### config.mk
export PLATFORM = ihp-sg13g2
export DESIGN_NAME = popcount_scale_acc
export DESIGN_NICKNAME = d
export VERILOG_FILES = /design/src/rtl/popcount_scale_acc.sv
export SDC_FILE = /design/constraint.sdc
export NUM_CORES = 1
export LEC_CHECK = 0
export BUFFER_PORTS_ARGS = -buffer_cell sg13g2_buf_2
export CORE_MARGIN = 17
export CORE_UTILIZATION = 57
export CTS_CLUSTER_SIZE = 7
export DETAILED_ROUTE_END_ITERATION = 10
export PLACE_DENSITY = 0.85
export SYNTH_ARGS = -nofsm -noshare
export SYNTH_HDL_FRONTEND = slang
export SYNTH_SLANG_ARGS = --single-unit
### constraint.sdc
create_clock -name clk -period 1.3 [get_ports clk]
set_clock_uncertainty 0.05 [all_clocks]
set_input_delay 0.26 -clock clk [delete_from_list [all_inputs] [get_ports clk]]
set_output_delay 0.26 -clock clk [all_outputs]
set_load 0.1 [all_outputs]
### src/rtl/popcount_scale_acc.sv
// Scaled popcount accumulator. Words arrive over valid/ready and are split into chunks, LSB first.
// Each chunk's popcount<<SCALE_SH is summed with saturation until in_last closes the block.
//
// state | meaning
// IDLE  | ready for a word; acc kept between words of the same block
// LOOK  | one chunk addressed per cycle; previous table output added to acc
// DRAIN | final table output added; emit result if the word was last
// OUT   | result held on out_data until out_ready
module popcount_scale_acc #(
  parameter int DATA_W   = 16,
  parameter int CHUNK_W  = 4,
  parameter int SCALE_SH = 5,
  parameter int OUT_W    = 16
) (
  input  logic              clk,
  input  logic              rst_n,
  input  logic              in_valid,
  output logic              in_ready,
  input  logic [DATA_W-1:0] in_data,
  input  logic              in_last,
  output logic              out_valid,
  input  logic              out_ready,
  output logic [OUT_W-1:0]  out_data
);

  localparam int NCHUNK = DATA_W / CHUNK_W;
  localparam int IDX_W  = (NCHUNK > 1) ? $clog2(NCHUNK) : 1;
  localparam logic [IDX_W-1:0] IDX_LAST = IDX_W'(NCHUNK - 1);

  typedef enum logic [1:0] {S_IDLE, S_LOOK, S_DRAIN, S_OUT} state_t;

  state_t             state, state_nxt;
  logic [DATA_W-1:0]  word_q;
  logic               last_q;
  logic [IDX_W-1:0]   idx;
  logic [OUT_W-1:0]   acc;
  logic [OUT_W-1:0]   lut_q;
  logic               fresh;
  logic               accept;
  logic [DATA_W-1:0]  word_sh;
  logic [CHUNK_W-1:0] chunk;
  logic [OUT_W:0]     sum_wide;
  logic [OUT_W-1:0]   sum_sat;

  function automatic logic [OUT_W-1:0] pc_scaled(input logic [CHUNK_W-1:0] c);
    logic [OUT_W-1:0] n;
    n = '0;
    for (int i = 0; i < CHUNK_W; i++) n = n + OUT_W'(c[i]);
    return n << SCALE_SH;
  endfunction

  assign word_sh  = word_q >> (32'(idx) * CHUNK_W);
  assign chunk    = word_sh[CHUNK_W-1:0];
  assign sum_wide = {1'b0, acc} + {1'b0, lut_q};
  assign sum_sat  = sum_wide[OUT_W] ? {OUT_W{1'b1}} : sum_wide[OUT_W-1:0];

  always_ff @(posedge clk or negedge rst_n) begin
    if (!rst_n) state <= S_IDLE;
    else        state <= state_nxt;
  end

  always_comb begin
    state_nxt = state;
    in_ready  = 1'b0;
    out_valid = 1'b0;
    accept    = 1'b0;
    case (state)
      S_IDLE: begin
        in_ready = 1'b1;
        accept   = in_valid;
        if (in_valid) state_nxt = S_LOOK;
      end
      S_LOOK:  if (idx == IDX_LAST) state_nxt = S_DRAIN;
      S_DRAIN: state_nxt = last_q ? S_OUT : S_IDLE;
      S_OUT: begin
        out_valid = 1'b1;
        if (out_ready) state_nxt = S_IDLE;
      end
      default: state_nxt = S_IDLE;
    endcase
  end

  always_ff @(posedge clk or negedge rst_n) begin
    if (!rst_n) begin
      word_q   <= '0;
      last_q   <= 1'b0;
      idx      <= '0;
      acc      <= '0;
      lut_q    <= '0;
      fresh    <= 1'b1;
      out_data <= '0;
    end else begin
      if (accept) begin
        word_q <= in_data;
        last_q <= in_last;
        idx    <= '0;
        if (fresh) begin
          acc   <= '0;
          fresh <= 1'b0;
        end
      end
      if (state == S_LOOK) begin
        lut_q <= pc_scaled(chunk);
        idx   <= idx + 1'b1;
        // first LOOK cycle: lut_q still holds the previous word's last entry
        if (idx != '0) acc <= sum_sat;
      end
      if (state == S_DRAIN) begin
        acc <= sum_sat;
        if (last_q) out_data <= sum_sat;
      end
      if (state == S_OUT && out_ready) fresh <= 1'b1;
    end
  end

endmodule

* Word level (Yosys, flattened, before mapping)
Cells that the tools add are included.
** Operators by class
- Equality and inequality tests :: 7
- Shift-type cells :: 1
- Divide/modulo/power cells :: 0
- Magnitude comparators :: 0
- Mux-type cells :: 18
- $add $sub $neg :: 5
- $mul :: 0
- Bitwise logic cells :: 0
- Reduce and logical (&&, ||, !) cells :: 7
** Operator list (number)
- 16-bit two-way mux :: 6
- 16-bit by 16-bit adder with 17-bit output :: 1
- 16-bit by 4-bit >> shifter with 4-bit output :: 1
- 2-bit two-way mux :: 6
- 2-bit case mux with 4 select lines :: 1
- 2-bit equality test, second input constant :: 3
- 2-bit != test, second input constant :: 3
- 2-bit nonzero test :: 3
- 1-bit two-way mux :: 5
- 3-bit by 1-bit adder with 4-bit output :: 1
- 2-bit by 1-bit adder with 3-bit output :: 1
- 3-bit AND reduction :: 1
- 1-bit by 1-bit adder with 2-bit output :: 1
- 2-bit by 1-bit adder with 2-bit output, second input constant :: 1
- 2-bit by 1-bit equality test with 1-bit output, second input constant :: 1
- 2-bit zero test :: 1
- 2-bit AND reduction :: 1
- 1-bit logical AND :: 1
** Storage, ports and cells
- Bits in writable memories :: 0
- ROM bits :: 0
- Latch bits :: 0
- Logic and storage cells :: 46
- Flip-flop bits (word level) :: 65
- Input port bits :: 21
- Memories :: 0
- Output and inout port bits :: 18

* Longest topological paths before layout
- Depth in word-level cells :: 6
- Depth in mapped cells :: 8
- Depth with buffers taken out :: 5

* Worst setup path after synthesis
OpenSTA, ideal clock, no wires.
- Kind :: reg2reg
- Start :: register state[0]
- End :: register last_q
- Cell stages (with the launch flop) :: 7
- Period minus slack after synthesis :: 1631 ps
- Setup time :: 118 ps
- Buffers on the path :: 3
- Arrival :: 1463 ps
- Data required time :: 1132 ps
- Setup slack :: -331 ps
- Cell sequence :: dfrbpq_1 -> buf_2 -> nor2_1 -> nand2_1 -> buf_2 -> buf_4 -> mux2_1
** Between the ends
- Word-level cells in the longest chain between the ends :: 2
** RTL lines
- start: declaration :: RTL line 32 : state_t state, state_nxt;
- start signal: assignment :: RTL line 59 : else state <= state_nxt;
- 2-bit zero test :: RTL line 67 : case (state)
- 1-bit two-way mux :: RTL line 67
- end signal: assignment :: RTL line 95 : last_q <= in_last;
- end: declaration :: RTL line 34 : logic last_q;
No other way between the ends.
A chain may end at the register's enable or synchronous reset.

* Worst setup path in the final report
- Start :: register lut_q[6]
- End :: register acc[9]
** Between the ends
- Word-level cells in the longest chain between the ends :: 5
** RTL lines
- start: declaration :: RTL line 37 : logic [OUT_W-1:0] lut_q;
- start signal: assignment :: RTL line 103 : lut_q <= pc_scaled(chunk);
- 16-bit by 16-bit adder with 17-bit output (*) :: RTL line 54 : assign sum_wide = {1'b0, acc} + {1'b0, lut_q};
- 16-bit two-way mux (*) :: RTL line 55 : assign sum_sat = sum_wide[OUT_W] ? {OUT_W{1'b1}} : sum_wide[OUT_W-1:0];
- 16-bit two-way mux :: RTL line 106 : if (idx != '0) acc <= sum_sat;
- 16-bit two-way mux :: RTL line 102 : if (state == S_LOOK) begin
- 16-bit two-way mux (*) :: RTL line 108 : if (state == S_DRAIN) begin
- end signal: assignment :: RTL line 106
- end signal: assignment :: RTL line 109 : acc <= sum_sat;
- end: declaration :: RTL line 36 : logic [OUT_W-1:0] acc;
Mark *: on every way between the ends. The rest lies on a longest branch, timed or not.

==> results.md <==
- Max stage delay on crit path: 0.21 ns
- FP Rows: 24
- DP Wirelength: 6330 um
- Worst path cell trace: a22oi_1, o21ai_1, buf_2, buf_1, and2_1, a21oi_1, o21ai_1
- Vias per cell: 6.14
- Synth Register Bits: 57
- Sequential Power Share: 46.0%
- H-tree Lvls: 4
- Critical Path Most Common Cell: o21ai_1
- Die extent in x: 129 um
- Final Setup Violations: 0
- Worst vdd ir: 11.6 mV
- Final worst-path cycle share: 93.9%
- Clk pin slew, worst setup/hold paths: 0.03 ns
- Min-delay worst type: input pin to register
- Violated checks: fanout limit
- Syn nets: 304
- Switching Share: 32.2%
- Fin. Hold Viols: 0
- CTS Buf Count: 17
- Total power per unit cell area: 1280 nW/um^2
- Setup TNS: 0 ns
- Sinks on Clock Net: 57
- CTS Buffer Depth: 2
- Clock root cell: buf_4
- First-pass GRT wire length: 13,300 um
- Fillcell total: 388
- Int Pwr: 5.28 mW
- Hold_ws: 0.0693 ns
- GRT Overall Usage: 7.34%
- Psw: 2.51 mW
- Most frequent cell after synthesis: dfrbpq_1
- Register area share after synthesis: 53.8%
- Rel. slew slack: 88.9%
- WL final: 8450 um
- Tap Cells: 0
- Via Count: 2,252
- Top post-synthesis cells by area: dfrbpq_1 (54%), o21ai_1 (6.6%), mux2_1 (6.3%)
- Synth Area per Inst: 18.3 um^2
- Cells after DPL: 339
- Placed Instance Area: 5610 um^2
- DIE HEIGHT: 129 um
- Initial Util: 60.2%
- GP Congestion: 0.495
- Largest net degree at the start of global routing: 17
- Max-cap viol count: 0
- Post-route cell area: 6090 um^2
- CTS tree: done
- Main synth FF type: dfrbpq_1
- Maximum achievable frequency: 819 MHz
- Synth warnings: 1
- DRT Pass-1 Iters: 4
- ANT cells: 0
- Hold_buf cts: 0
- Worst Path Required: 1.45 ns
- Gate Count Post-Synth: 283
- Max-fanout violation count: 1
- Initial antenna violation count: 0
- Worst-Skew Late Latency: 0.33 ns
- Non-Filler Instances: 367
- Util after Layout: 70.7%
- Critical Path Sink Type: register
- Crit Path Class: register to register
- DRC viols: 0
- Die area: 16,800 um^2
- Antenna Violating Nets Remaining: 0
- Area of the core: 8620 um^2
- Top cells by count, synth: dfrbpq_1 (57), o21ai_1 (38), a21oi_1 (28), nand2_1 (22), inv_1 (21)
- Clock Power Share: 18.7%
- Iter 0 DRT Violations: 164
- Buffers added on ports: 38
- Min Tclk post-route: 1.22 ns
- Startpoint types: register
- Crit-path slowest cell: dfrbpq_1
- Synth top area share: 53.8%
- Synth Cell Area: 5190 um^2
- Nets: 383
- Arr. time, crit path: 1.37 ns
- Combinational cell fraction of total power: 35.3%
- Slew @ Worst Pin: 0.279 ns
- Area growth syn-to-layout: 17.4%
- DR WL/cell: 23.0 um
- Crit-path max FO: 7
- Count of cell types in the netlist: 29
- Status: finished, violations left
- Share of layout cells above drive strength 1: 18.8%
- I/O pin cnt: 39
- Cell taking the most area after synthesis: dfrbpq_1
- Leak: 204 nW
- Max-slew violation count: 0
- Aggregate global routing overflow: 0
- Vias in the first global route: 2,214
==> stage by stage <==
stage / setup slack, ns / power, mW
2_1_floorplan: 0.00827 / 5.70
3_3_place_gp: 0.107 / 6.21
3_5_place_dp: 0.0108 / 6.30
4_1_cts: 0.00458 / 7.78
5_1_grt: -0.00130 / 8.16
6_report: 0.0791 / 7.79
==> worst paths after layout <==
check / start / end / slack (ns) / cells after the start
min in group asynchronous: rst_n / idx[1]$_DFFE_PN0P_ / 0.24 / 2
worst min-delay path: in_data[7] / word_q[7]$_DFFE_PN0P_ / 0.07 / 2
worst max-delay path: lut_q[6]$_DFFE_PN0P_ / acc[9]$_DFF_PN0_ / 0.08 / 7
worst min register to register: out_data[13]$_DFFE_PN0P_ / out_data[13]$_DFFE_PN0P_ / 0.23 / 2
max in group asynchronous: rst_n / word_q[10]$_DFFE_PN0P_ / 0.75 / 3
worst max register to register: lut_q[6]$_DFFE_PN0P_ / acc[9]$_DFF_PN0_ / 0.08 / 7
==> metal layers <==
| metal | up-vias | routed length [um] | GRT usage, % |
|---|---|---|---|
| Metal1 | 1195 | - | - |
| Metal3 | 83 | 3510 | 11.2 |
| Metal5 | - | 0 | 0 |
| Metal2 | 974 | 4520 | 18.9 |
| Metal4 | 0 | 425 | 0.229 |
==> cell families after synthesis <==
logic type	share of synthesized area, %
and+or+nand+nor	13.7
muxes	9.23
buffers and inverters	6.68
AOI/OAI and AO/OA	15.0
DFF	53.8
xor gates and xnor gates	1.68
==> flip-flops by register name (all words and copies together), names as in the netlist <==
register	count
acc	16
out_data	16
word_q	16
lut_q	3
idx	2
state	2
fresh	1
last_q	1
==> cells in the final DEF (no fill, tap or decap), types with 5 or more instances in the layout <==
cell type / netlist / final
a21oi_1: 28 / 28
o21ai_1: 38 / 38
and2_1: 5 / 5
nand2_1: 22 / 22
a21o_1: 8 / 8
mux2_1: 18 / 18
buf_1: 5 / 29
a22oi_1: 7 / 7
nor3_1: 8 / 8
inv_1: 21 / 28
xnor2_1: 5 / 5
dfrbpq_1: 57 / 56
buf_2: 4 / 42
nor2_1: 14 / 13
or2_1: 6 / 6
nand3_1: 5 / 5
buf_8: 3 / 20
==> area by class of cell <==
class	instances	area, um^2	area share [%]
Sequential cell	57	2790	45.8
Clock buffer	17	392	6.43
Inverter	21	114	1.88
Multi-Input combinational cell	189	2060	33.7
Clock inverter	7	38.1	0.625
Timing Repair Buffer	76	700	11.5
==> power groups by stage <==
stage | registers [mW] | logic [mW] | clock network [mW]
after floorplan | 4.13 | 1.58 | 0
after global placement | 3.58 | 2.63 | 0
after detailed placement | 3.61 | 2.68 | 0
after CTS | 3.59 | 2.71 | 1.48
after global routing | 3.65 | 2.95 | 1.56
final | 3.58 | 2.75 | 1.46
==> worst max-delay path, delay by kind of cell (launching register included) <==
family,cells,cell delay (ns)
compound gates,4,0.42
buf+inv,2,0.26
flops,1,0.21
simple gates,1,0.14
==> what timing repair did <==
action / in CTS / in global routing
pin swaps: 0 / 4
resized for setup: 1 / 6
setup endpoints to repair: 1 / 17
setup buffers: 0 / 4
No activity file was read; power rests on OpenSTA's default activity.
